**config.mk**
```make
export PLATFORM = asap7
export DESIGN_NAME = rgb_pwm_sequencer
export DESIGN_NICKNAME = d
export VERILOG_FILES = /design/src/rtl/rgb_pwm_sequencer.sv
export SDC_FILE = /design/constraint.sdc
export NUM_CORES = 1
export LEC_CHECK = 0
export BUFFER_PORTS_ARGS = -buffer_cell BUFx4_ASAP7_75t_R
export CORE_UTILIZATION = 35
export CORNER = BC
export CTS_CLUSTER_SIZE = 20
export DETAILED_ROUTE_END_ITERATION = 12
export GPL_TIMING_DRIVEN = 1
export PLACE_DENSITY_LB_ADDON = 0.3
export SLEW_MARGIN = 0
export SYNTH_ARGS = -nofsm -noshare
export SYNTH_HDL_FRONTEND = slang
export SYNTH_SLANG_ARGS = --single-unit
```
**constraint.sdc**
```tcl
# times in ps, capacitances in fF
create_clock -name clk -period 1010 [get_ports clk]
set_clock_uncertainty 10 [all_clocks]
set_input_delay 101 -clock clk [delete_from_list [all_inputs] [get_ports clk]]
set_output_delay 101 -clock clk [all_outputs]
set_load 5 [all_outputs]
```
**src/rtl/rgb_pwm_sequencer.sv**
```systemverilog
// RGB PWM sequencer: a FWFT FIFO of packed duty words feeds CH PWM channels. Words
// are advanced either manually (step) or after a programmable number of PWM periods.
module rgb_pwm_sequencer #(
    parameter int CH    = 3,
    parameter int DW    = 4,
    parameter int DEPTH = 16,
    parameter int HW    = 8
) (
    input  logic                         clk,
    input  logic                         rst,
    input  logic                         tick,
    input  logic                         enable,
    input  logic                         mode,
    input  logic                         step,
    input  logic [HW-1:0]                hold,
    input  logic                         wr_en,
    input  logic [CH*DW-1:0]             wr_data,
    output logic [CH-1:0]                pwm,
    output logic [CH*DW-1:0]             duty_out,
    output logic                         full,
    output logic                         empty,
    output logic [$clog2(DEPTH+1)-1:0]   count,
    output logic                         overflow,
    output logic                         underrun
);
    localparam int AW = $clog2(DEPTH);
    localparam int CW = $clog2(DEPTH+1);
    localparam int WW = CH*DW;
    localparam logic [DW-1:0] PLAST = {{(DW-1){1'b1}}, 1'b0};

    localparam logic S_IDLE = 1'b0;
    localparam logic S_RUN  = 1'b1;

    logic [WW-1:0] mem_q [DEPTH];
    logic [AW-1:0] wptr_q, rptr_q;
    logic [CW-1:0] count_q, count_d;
    logic          overflow_q, overflow_d;
    logic          underrun_q, underrun_d;
    logic          state_q, state_d;
    logic [DW-1:0] pcnt_q, pcnt_d;
    logic [WW-1:0] duty_q, duty_d;
    logic [HW-1:0] hcnt_q, hcnt_d;
    logic          req_q, req_d;
    logic [CH-1:0] pwm_q, pwm_d;

    logic          empty_w, full_w, push, pop, boundary, want;
    logic [HW:0]   hmax;
    logic [WW-1:0] head;

    assign empty_w  = (count_q == '0);
    assign full_w   = (count_q == CW'(DEPTH));
    assign head     = mem_q[rptr_q];
    assign boundary = (state_q == S_RUN) && tick && (pcnt_q == PLAST);
    assign hmax     = (hold == '0) ? (HW+1)'(1) : {1'b0, hold};
    // A word's hold budget is judged against the count it will have after this boundary.
    assign want     = req_q || (!mode && step) ||
                      (mode && (({1'b0, hcnt_q} + (HW+1)'(1)) >= hmax));

    always_comb begin
        state_d    = state_q;
        pcnt_d     = pcnt_q;
        duty_d     = duty_q;
        hcnt_d     = hcnt_q;
        req_d      = req_q;
        underrun_d = underrun_q;
        pop        = 1'b0;
        if (!enable) begin
            state_d = S_IDLE;
            pcnt_d  = '0;
            duty_d  = '0;
            hcnt_d  = '0;
            req_d   = 1'b0;
        end else if (state_q == S_IDLE) begin
            if (!empty_w) begin
                pop     = 1'b1;
                state_d = S_RUN;
                duty_d  = head;
            end
        end else begin
            if (tick) pcnt_d = boundary ? '0 : pcnt_q + 1'b1;
            if (boundary) begin
                if (want && !empty_w) begin
                    pop    = 1'b1;
                    duty_d = head;
                    hcnt_d = '0;
                    req_d  = 1'b0;
                end else begin
                    if (hcnt_q != '1) hcnt_d = hcnt_q + 1'b1;
                    if (want) begin
                        req_d = 1'b1;
                        if (mode) underrun_d = 1'b1;
                    end
                end
            end else if (!mode && step) begin
                req_d = 1'b1;
            end
        end
    end

    // A pop in the same cycle frees a slot, so a push at full is only dropped without one.
    assign push       = wr_en && (!full_w || pop);
    assign overflow_d = overflow_q || (wr_en && !push);

    always_comb begin
        count_d = count_q;
        if (push && !pop)      count_d = count_q + 1'b1;
        else if (pop && !push) count_d = count_q - 1'b1;
    end

    always_comb begin
        pwm_d = '0;
        for (int unsigned i = 0; i < CH; i++) begin
            pwm_d[i] = (pcnt_d < duty_d[i*DW +: DW]);
        end
    end

    always_ff @(posedge clk) begin
        if (push) mem_q[wptr_q] <= wr_data;
    end

    always_ff @(posedge clk or negedge rst) begin
        if (!rst) begin
            wptr_q     <= '0;
            rptr_q     <= '0;
            count_q    <= '0;
            overflow_q <= 1'b0;
            underrun_q <= 1'b0;
            state_q    <= S_IDLE;
            pcnt_q     <= '0;
            duty_q     <= '0;
            hcnt_q     <= '0;
            req_q      <= 1'b0;
            pwm_q      <= '0;
        end else begin
            if (push) wptr_q <= wptr_q + 1'b1;
            if (pop)  rptr_q <= rptr_q + 1'b1;
            count_q    <= count_d;
            overflow_q <= overflow_d;
            underrun_q <= underrun_d;
            state_q    <= state_d;
            pcnt_q     <= pcnt_d;
            duty_q     <= duty_d;
            hcnt_q     <= hcnt_d;
            req_q      <= req_d;
            pwm_q      <= pwm_d;
        end
    end

    assign pwm      = pwm_q;
    assign duty_out = duty_q;
    assign full     = full_w;
    assign empty    = empty_w;
    assign count    = count_q;
    assign overflow = overflow_q;
    assign underrun = underrun_q;
endmodule

```
; ---- Yosys cells after proc, flatten, opt, wreduce, memory -nomap -nowiden
; Memory sizes are Yosys's and may differ from the RTL's.
; Cells that the tools add are included.
[word_totals]
input_bits = 27
ff_bits = 44
out_inout_bits = 24
elab_cells = 88
mem_count = 1
ramBits = 192
[classes]
addsub = 7
order_cmp = 4
n_eq_ne = 8
n_bitwise = 1
n_reduce_logical = 24
mux = 32
[memory_table]
columns = name, depth, width, read_ports, rd_ports_with_merged_regs, wr, line_no
row1 = mem_q, 16, 12, 1, 0, 1, 34  ; logic [WW-1:0] mem_q [DEPTH];
[ops]
columns = operator, count
row1 = two-way mux 12 bit, 5
row2 = two-way mux 8 bit, 6
row3 = two-way mux 4 bit, 4
row4 = two-way mux 1 bit, 15
row5 = adder 4 x 1 -> 4 bit (second input constant), 3
row6 = less-than comparator 4 bit, 3
row7 = two-way mux 5 bit, 2
row8 = adder 8 x 1 -> 9 bit (second input constant), 1
row9 = greater-or-equal comparator 9 x 8 -> 1 bit, 1
row10 = logical AND 1 bit, 9
row11 = adder 8 x 1 -> 8 bit (second input constant), 1
row12 = zero test 8 bit, 1
row13 = inequality test 8 bit (second input constant), 1
row14 = inequality test 3 x 1 -> 1 bit (second input constant), 2
row15 = AND reduction 3 bit, 2
row16 = AND reduction 6 bit, 1
row17 = adder 5 x 1 -> 5 bit (second input constant), 1
row18 = equality test 5 bit (second input constant), 1
row19 = zero test 1 bit, 5
row20 = zero test 5 bit, 1
row21 = subtractor 5 x 1 -> 5 bit (second input constant), 1
row22 = equality test 4 bit (second input constant), 1
row23 = logical OR 1 bit, 4
row24 = inequality test 2 x 1 -> 1 bit (second input constant), 2
row25 = other kinds (3), 3

; ---- Depth between registers and ports, before layout
; Gate-level depths: netlist of the first run.
[logic_depth]
word_depth = 16
mapped_depth = 16
mapped_depth_nobuf = 14

; ---- Worst setup path before layout of the first run
; Ideal clock, no wire load.
[synth_timing]
path_type = register to register
startpoint = register hcnt_q[0]
endpoint = register count_q[4], in the netlist count[4]
stages_incl_launch_ff = 16
period_less_slack_ps = 408.0
arrival_time_ps = 383.3
setup_ps = 14.7
slack_ps = 602.0
t_required_ps = 985.3
path_cell_list = DFFASRHQNx1 OR5x1 OR3x2 XNOR2x1 AOI22x1 AND4x1 NAND2x1 AO32x1 OAI21x1 BUFx6f AND2x2 FAx1 INVx1 AND2x2 AO32x1 XNOR2x2
[synth_via]
elab_chain_len = 14
word_cells_on_any_way = 17
[synth_rtl]
columns = element, line_no
row1 = "start, declared", 42  ; logic [HW-1:0] hcnt_q, hcnt_d;
row2 = "start signal, assigned", 143  ; hcnt_q <= hcnt_d;
row3 = adder 8 x 1 -> 9 bit *, 57  ; (mode && (({1'b0, hcnt_q} + (HW+1)'(1)) >= hmax));
row4 = greater-or-equal comparator 9 x 8 -> 1 bit *, 57
row5 = logical AND 1 bit *, 57
row6 = logical OR 1 bit *, 56  ; assign want = req_q || (!mode && step) ||
row7 = logical AND 1 bit *, 82  ; if (want && !empty_w) begin
row8 = two-way mux 1 bit *, 82
row9 = two-way mux 1 bit *, 81  ; if (boundary) begin
row10 = two-way mux 1 bit *, 73  ; end else if (state_q == S_IDLE) begin
row11 = two-way mux 1 bit *, 67  ; if (!enable) begin
row12 = logical OR 1 bit, 101  ; assign push = wr_en && (!full_w || pop);
row13 = logical AND 1 bit, 101
row14 = zero test 1 bit, 107  ; else if (pop && !push) count_d = count_q - 1'b1;
row15 = logical AND 1 bit, 107
row16 = nonzero test 2 bit (no source line), n/a
row17 = "end signal, assigned", 137  ; count_q <= count_d;
row18 = "end, declared", 36  ; logic [CW-1:0] count_q, count_d;
; Every way passes the cells marked *; elsewhere a longest branch is shown, timed or not.
; A chain may end at the register's enable or synchronous reset.

; ---- Final worst setup path of the first run
[layout_timing]
startpoint = register hcnt_q[0]
endpoint = memory mem_q[1][8] in the netlist's numbering
[layout_via]
elab_chain_len = 13
[layout_rtl]
columns = element, line_no
row1 = adder 8 x 1 -> 9 bit, 57
row2 = greater-or-equal comparator 9 x 8 -> 1 bit, 57
row3 = logical AND 1 bit, 57
row4 = logical OR 1 bit, 56
row5 = logical AND 1 bit, 82
row6 = two-way mux 1 bit, 82
row7 = two-way mux 1 bit, 81
row8 = two-way mux 1 bit, 73
row9 = two-way mux 1 bit, 67
row10 = logical OR 1 bit, 101
row11 = logical AND 1 bit, 101
row12 = two-way mux 1 bit, 118  ; if (push) mem_q[wptr_q] <= wr_data;
row13 = two-way mux 1 bit (implied by the code), 118
row14 = "end, declared", 34
; No other way between the ends.

==> impl_summary.txt, run 1 <==
----------------------------------------------------
[Layout]
  Most common library cell in the layout ignoring fill and taps ... DFFHQNx1_ASAP7_75t_R
  Number of inserted filler cells in the final layout ... 2,292
  Ant. Diodes ... 0
  Top library cells by usage in the layout, fill and taps aside ... DFFHQNx1_ASAP7_75t_R, AO21x1_ASAP7_75t_R, NAND2x1_ASAP7_75t_R
  Area overhead of the layout relative to synthesis ... 4.85%
  Number of nets at the end of the flow ... 1,398
  Share of post-route cells with drive strength above 1 ... 23.1%

[CTS]
  H-tree depth ... 1
  CTS tree ... done
  Number of sinks handled by clock tree synthesis ... ~240
  Cts repair resizes ... 0
  Clock-pin slew on the worst setup and hold paths ... ~17 ps
  Insertion delay of the later-clocked pin in the worst-skew pair ... 65 ps
  Bufs on Longest Clock Path ... 3
  CTS Buf Count ... 15
  Post-CTS repair timing setup buffer count ... 0
  Buffer type at the clock tree root ... BUFx8_ASAP7_75t_R
  Number of hold buffers added after cts ... 0

[Run status]
  Outcome ... finished clean

[Synthesis]
  Mean instance size in the synthesized netlist ... ~0.13 um^2
  Number of distinct standard cells referenced by the synthesized netlist ... 40
  Proportion of synthesized flip-flops having asynchronous set or reset ... a little under a fifth
  Sequential fraction of the synthesis area ... between 40% and 50%
  Complex-gate fraction of the synthesized area ... 23.3%
  Synthesized-area fraction occupied by adder cells ... less than 1%
  Netlist Area Pre-Place ... 173 um^2
  Portion of synthesized cell area occupied by the leading cell type ... 32.4%
  Flip-flop cell with the highest count after synthesis ... DFFHQNx1_ASAP7_75t_R
  Basic-gate share of the synthesized area counting and, or, nand and nor cells ... 24.4%
  Share of the synthesized netlist area taken by xor and xnor gates ... 1.58%
  Synth Register Bits ... 236
  Area leader, netlist ... DFFHQNx1_ASAP7_75t_R
  Largest family of logic cells by synthesized area ... simple AND/OR/NAND/NOR gates
  Cell types occupying the most area after synthesis ... DFFHQNx1_ASAP7_75t_R, DFFASRHQNx1_ASAP7_75t_R, AO21x1_ASAP7_75t_R
  Post-synthesis cell count ... 1,370
  Synth warnings ... 1

[Power and ir drop]
  Power density of the placed cells ... 10,800 nW/um^2
  Final Power ... 1.97 mW
  Maximum ir drop on the vdd rail ... 0.00264 V
  Standby leakage power ... 105 nW

[STA]
  Least-Margin Pin Slew ... 213 ps
  Worst-case headroom to the max-slew limit ... 33.4%
  Portion of the clock cycle consumed by the worst path in the final layout ... 52.8%
  Number of hold violations in the final report ... 0
  Final period demand of the worst path ... 533 ps
  Final count of negative-setup-slack endpoints ... 0
  Setup Total Neg Slack ... 0 ps
  Setup slack of the critical path after layout ... 477 ps
  Unrepaired setup endpoints after global routing ... no
  Number of max-slew violations in the final report ... 0
  Peak Freq ... 1880 MHz

[Route]
  Average routed wire per standard cell ... 2.29 um
  Final antenna-violating net count ... 0
  Residual DRC count ... 0
  DR vias ... 11,400
  First drt pass iteration count ... 3
  Via/cell ratio ... 7.39
  First DRT Iteration DRCs ... 234
  WL final ... 3520 um

[Setup path]
  Largest fanout on the critical path ... 24
  Cell-by-cell trace of the critical path ... OR5x1 -> OR3x2 -> XNOR2x1 -> AOI22x1 -> AND4x1 -> NAND2x1 -> AO32x1 -> OAI21x1 -> AND4x1 -> NOR2x1 -> AO21x1
  Top delay family on crit path ... simple AND/OR/NAND/NOR gates
  Crit Path Class ... reg -> reg
  Required time reported for the critical path endpoint ... 1058 ps
  Most used cell, CP ... AND4x1_ASAP7_75t_R
  Kind of start point of the critical path ... flip-flop
  Critical path buffer and inverter count ... 0
  Crit path arrival time ... 582 ps
  Cell type of the slowest stage on the worst timing path ... AND4x1_ASAP7_75t_R
  Kind of capture point of the worst setup path ... flip-flop
  Largest incremental delay on the critical path ... 97 ps

[Placed design]
  Buffers added on ports ... 50
  DP Worst Slack ... between 400 and 500 ps
  Routability-driven placement congestion ratio ... 0.530
  Post-DP HPWL ... ~2200 um

[Die]
  Core region area ... 491 um^2
  Die Footprint ... 587 um^2
  Row Count ... 82
  Number of top-level pins ... between 50 and 60
  Horizontal die dimension ... between 20 and 25 um
  Vertical die dimension ... around 24 um
  Initial core utilization ... between 30% and 40%

[Flow run]
  MaxCap Viol Count ... 0

[Global routing]
  Largest net degree at the start of global routing ... 132
  Global-route total usage across every layer ... 7.10%
  Global-route wire length before repair ... 5410 um
  Total grt overflow ... 0
  Via count of the first global-routing pass ... 9,892

[Worst hold path]
  Type of the worst min-delay path ... reg -> reg

----------------------------------------------------
-- synthesized netlist by cell type, drive strengths merged (2+ instances only) --
master	number
AO21	173
OR4	5
DFFHQN	192
OA31	2
OAI21	27
AND2	54
XNOR2	14
OR2	6
AND3	38
AO22	4
AOI21	4
OR3	65
OA211	86
XOR2	3
OR5	5
INV	138
AOI211	3
NOR2	135
AO221	3
AO32	7
OA21	64
NAND2	157
BUF	113
DFFASRHQN	44
OAI22	3
AOI22	3
AND4	9
OA22	7
-- where the power goes --
part	internal [mW]	switching [mW]
sequential	0.653	0.139
combinational	0.500	0.422
clock	0.129	0.124
total	1.28	0.684
-- layout make-up --
| cell class | count | area, um^2 | area share (%) |
|---|---|---|---|
| Clock buffer | 19 | 4.71 | 2.60 |
| Clock inverter | 2 | 0.204 | 0.113 |
| Inverter | 138 | 6.04 | 3.33 |
| Multi-Input combinational cell | 882 | 85.6 | 47.2 |
| Sequential cell | 236 | 72.7 | 40.1 |
| Tap cell | 164 | 4.78 | 2.64 |
| Tie cell | 44 | 1.92 | 1.06 |
| Timing Repair Buffer | 53 | 5.48 | 3.02 |
-- per-stage QoR --
stage / util (%) / std cells / area (um^2) / hold WS (ps)
CTS: 36.9 / 1538 / 181 / 24.8
global route: 36.9 / 1538 / 181 / 25.2
floorplan: - / 1413 / 175 / 23.4
detailed placement: 35.9 / 1517 / 177 / 24.5
finish: 36.9 / 1538 / 181 / 24.5
global placement: 35.9 / 1517 / 177 / 24.3
-- flip-flops by register name, indices dropped and copies added (netlist names) --
| register | flops |
|---|---|
| wptr_q | 4 |
| state_q | 1 |
| pwm | 3 |
| pcnt_q | 4 |
| mem_q | 192 |
| req_q | 1 |
| overflow | 1 |
| underrun | 1 |
| duty_out | 12 |
| hcnt_q | 8 |
| rptr_q | 4 |
| count | 5 |
-- cells by family (layout without fill, tap and decap cells) --
group                      after synthesis  in the layout
AOI/OAI and AO/OA                      387            387
xor gates and xnor gates                17             17
adders and majority gates                2              2
buffers and inverters                  251            212
DFF                                    236            236
other                                    1             44
and+or+nand+nor                        476            476
-- worst paths after layout --
check,cells past startpoint,startpoint,to,slack [ps]
setup / recovery,11,hcnt_q[0]$_DFFE_PN0P_,mem_q[1][8]$_DFFE_PP_,477
max in group asynchronous,1,rst,hcnt_q[1]$_DFFE_PN0P_,922
hold / removal,1,mem_q[15][0]$_DFFE_PP_,mem_q[15][0]$_DFFE_PP_,25
hold reg to reg,1,mem_q[15][0]$_DFFE_PP_,mem_q[15][0]$_DFFE_PP_,25
setup reg to reg,11,hcnt_q[0]$_DFFE_PN0P_,mem_q[1][8]$_DFFE_PP_,477
min in group asynchronous,1,rst,overflow$_DFF_PN0_,35
-- per-layer routing --
layer	vias up	GRT usage, %	wire [um]
M1	4481	-	-
M2	6384	18.4	1570
M3	453	14.2	1670
M4	41	1.04	227
M5	0	0.841	55
M6	0	0	0
M7	-	0	0
No activity file was read; power rests on OpenSTA's default activity.
==> inputs of run 2 (changes only) <==
clock period = 490 ps   (was 1010 ps; I/O delays follow)
==> impl_summary.txt, run 2 (synthesis results as in run 1) <==
----------------------------------------------------
[Setup path]
  Required time reported for the critical path endpoint ... 529 ps
  Crit Path Class ... reg -> reg
  Crit Reg-Reg Endpoint ... count[4]$_DFFE_PN0P_
  R2r setup slk ... 55 ps
  Kind of capture point of the worst setup path ... flip-flop
  Count of cells along the worst register-to-register path ... 14
  Reg2Reg Launch Point ... hcnt_q[2]$_DFFE_PN0P_
  Cell type of the slowest stage on the worst timing path ... DFFASRHQNx1_ASAP7_75t_R
  Cell-by-cell trace of the critical path ... OR5x1 -> OR3x2 -> XNOR2x1 -> AOI22x1 -> AND4x1 -> NAND2x1 -> AO32x1 -> OAI21x1 -> AND2x2 -> FAx1 -> INVx1 -> AND2x2 -> AO32x1 -> XNOR2x2
  Largest fanout on the critical path ... 14
  Largest incremental delay on the critical path ... 59 ps
  Crit path arrival time ... 474 ps
  Kind of start point of the critical path ... flip-flop

[Die]
  Die Footprint ... slightly below 600 um^2
  Number of top-level pins ... 51
  Vertical die dimension ... about 24 um
  Core region area ... 491 um^2
  Horizontal die dimension ... 24.2 um
  Initial core utilization ... 35.2%
  Row Count ... 82

[Layout]
  Ant. Diodes ... 0
  Layout Cell Area excl Fill ... 184 um^2
  Share of post-route cells with drive strength above 1 ... around a quarter
  Flip-flop count of the largest register after layout ... 192
  Top library cells by usage in the layout, fill and taps aside ... DFFHQNx1_ASAP7_75t_R, AO21x1_ASAP7_75t_R, NAND2x1_ASAP7_75t_R
  Number of nets at the end of the flow ... roughly 1,400
  Final standard cell count with taps included and fillers excluded ... 1,562
  Most common library cell in the layout ignoring fill and taps ... DFFHQNx1_ASAP7_75t_R
  Number of inserted filler cells in the final layout ... 2,365
  Final Core Density ... a little under two fifths
  Largest register by flop count ... mem_q
  Area overhead of the layout relative to synthesis ... 6.24%

[Power and ir drop]
  Final Power ... 4.06 mW
  Power dissipated by switching net loads ... 1.41 mW
  Maximum ir drop on the vdd rail ... 0.00616 V
  Switching share of power ... 34.6%
  Portion of total power attributed to the clock network ... 13.3%
  Power density of the placed cells ... 22,100 nW/um^2
  Internal power summed over all cells ... 2.66 mW
  Sequential Power Share ... 40.1%
  Standby leakage power ... 108 nW
  Combinational share of power ... 46.6%

[Run status]
  Outcome ... finished clean

[Route]
  Final antenna-violating net count ... 0
  M3 Routed Length ... between 1500 and 2000 um
  DR vias ... 11,600
  First DRT Iteration DRCs ... between 200 and 300
  Routed length on M4 ... 228 um
  Via/cell ratio ... 7.40
  M2 Wirelength ... 1600 um
  Average routed wire per standard cell ... 2.25 um
  WL final ... approximately 3500 um
  First drt pass iteration count ... 4
  Residual DRC count ... 0

[CTS]
  Number of sinks handled by clock tree synthesis ... 236
  CTS Buf Count ... 15
  Bufs on Longest Clock Path ... 3
  Cts repair resizes ... 0
  Insertion delay of the later-clocked pin in the worst-skew pair ... 66 ps
  Number of hold buffers added after cts ... 3
  H-tree depth ... 1
  Post-CTS repair timing setup buffer count ... 0
  CTS tree ... done
  Buffer type at the clock tree root ... BUFx8_ASAP7_75t_R
  Clock-pin slew on the worst setup and hold paths ... 17 ps

[STA]
  Worst-case headroom to the max-slew limit ... 28.8%
  Final hold slack ... 2.13 ps
  Peak Freq ... 2300 MHz
  Portion of the clock cycle consumed by the worst path in the final layout ... 88.7%
  Unrepaired setup endpoints after global routing ... no
  Final count of negative-setup-slack endpoints ... 0
  Setup slack of the critical path after layout ... 55.3 ps
  Final period demand of the worst path ... between 400 and 500 ps
  Least-Margin Pin Slew ... 228 ps
  Number of max-slew violations in the final report ... 0
  Number of hold violations in the final report ... 0
  Setup Total Neg Slack ... 0 ps

[Global routing]
  Total grt overflow ... 0
  Global-route total usage across every layer ... 7.04%
  Largest net degree at the start of global routing ... 131
  Global-route wire length before repair ... 5360 um
  Via count of the first global-routing pass ... 10,000

[Worst hold path]
  Launch point of the worst hold path ... wr_data[11]
  End point of the most critical hold path ... mem_q[14][11]$_DFFE_PP_
  Type of the worst min-delay path ... in -> reg
  Number of stages on the worst hold path ... 2

[Placed design]
  Routability-driven placement congestion ratio ... 0.535
  Post-DP HPWL ... 2230 um
  Post-place instance area ... 178 um^2
  Cell count after placement ... 1,538
  Buffers added on ports ... 50
  DP Worst Slack ... 59.0 ps

[Flow run]
  MaxCap Viol Count ... 0

----------------------------------------------------
## run 2: cell types whose count changed in the layout (fill, tap and decap cells not counted)
cell,previous run,this run
INVx2_ASAP7_75t_R,1,0
BUFx4f_ASAP7_75t_R,1,0
BUFx2_ASAP7_75t_R,3,6
BUFx6f_ASAP7_75t_R,2,4
BUFx3_ASAP7_75t_R,1,20
BUFx12_ASAP7_75t_R,0,1
BUFx8_ASAP7_75t_R,3,4
## run 2: power groups by stage
stage                     Clock, mW  Sequential, mW  Combinational, mW
after detailed placement          0            1.65               1.89
after floorplan                   0            1.61               1.70
after global routing          0.569            1.65               1.98
final                         0.540            1.63               1.89
after CTS                     0.548            1.63               1.89
after global placement            0            1.65               1.88
## run 2: worst max path at each step
stage,startpoint,end,slack [ps]
after detailed placement,hcnt_q[2]$_DFFE_PN0P_,mem_q[2][6]$_DFFE_PP_,59
after floorplan,hcnt_q[0]$_DFFE_PN0P_,count[4]$_DFFE_PN0P_,82
final,hcnt_q[2]$_DFFE_PN0P_,count[4]$_DFFE_PN0P_,55
after CTS,hcnt_q[2]$_DFFE_PN0P_,count[4]$_DFFE_PN0P_,57
after global routing,hcnt_q[2]$_DFFE_PN0P_,count[4]$_DFFE_PN0P_,44
after global placement,hcnt_q[2]$_DFFE_PN0P_,count[4]$_DFFE_PN0P_,64
## run 2: per-layer routing
metal	share of wire, %	up-vias	GRT usage [%]
M7	0	-	0
M6	0	0	0
M5	1.4	0	0.869
M4	6.5	37	1.33
M3	47	462	13.9
M2	45	6538	18.1
M1	-	4528	-
## run 2: critical path, delay by kind of cell, from the launching register on
family	cells	cell delay [ps]
DFF	1	59
AOI/OAI and AO/OA	4	109
xor gates and xnor gates	2	40
adders and majority gates	1	20
buffers and inverters	1	11
and+or+nand+nor	6	169
## run 2: cell type report
| class | instances | area, um^2 | area share [%] |
|---|---|---|---|
| Multi-Input combinational cell | 882 | 85.6 | 46.6 |
| Timing Repair Buffer | 77 | 7.65 | 4.16 |
| Tie cell | 44 | 1.92 | 1.05 |
| Inverter | 138 | 6.04 | 3.28 |
| Tap cell | 164 | 4.78 | 2.60 |
| Clock inverter | 1 | 0.146 | 0.0793 |
| Sequential cell | 236 | 72.7 | 39.5 |
| Clock buffer | 20 | 5.00 | 2.72 |
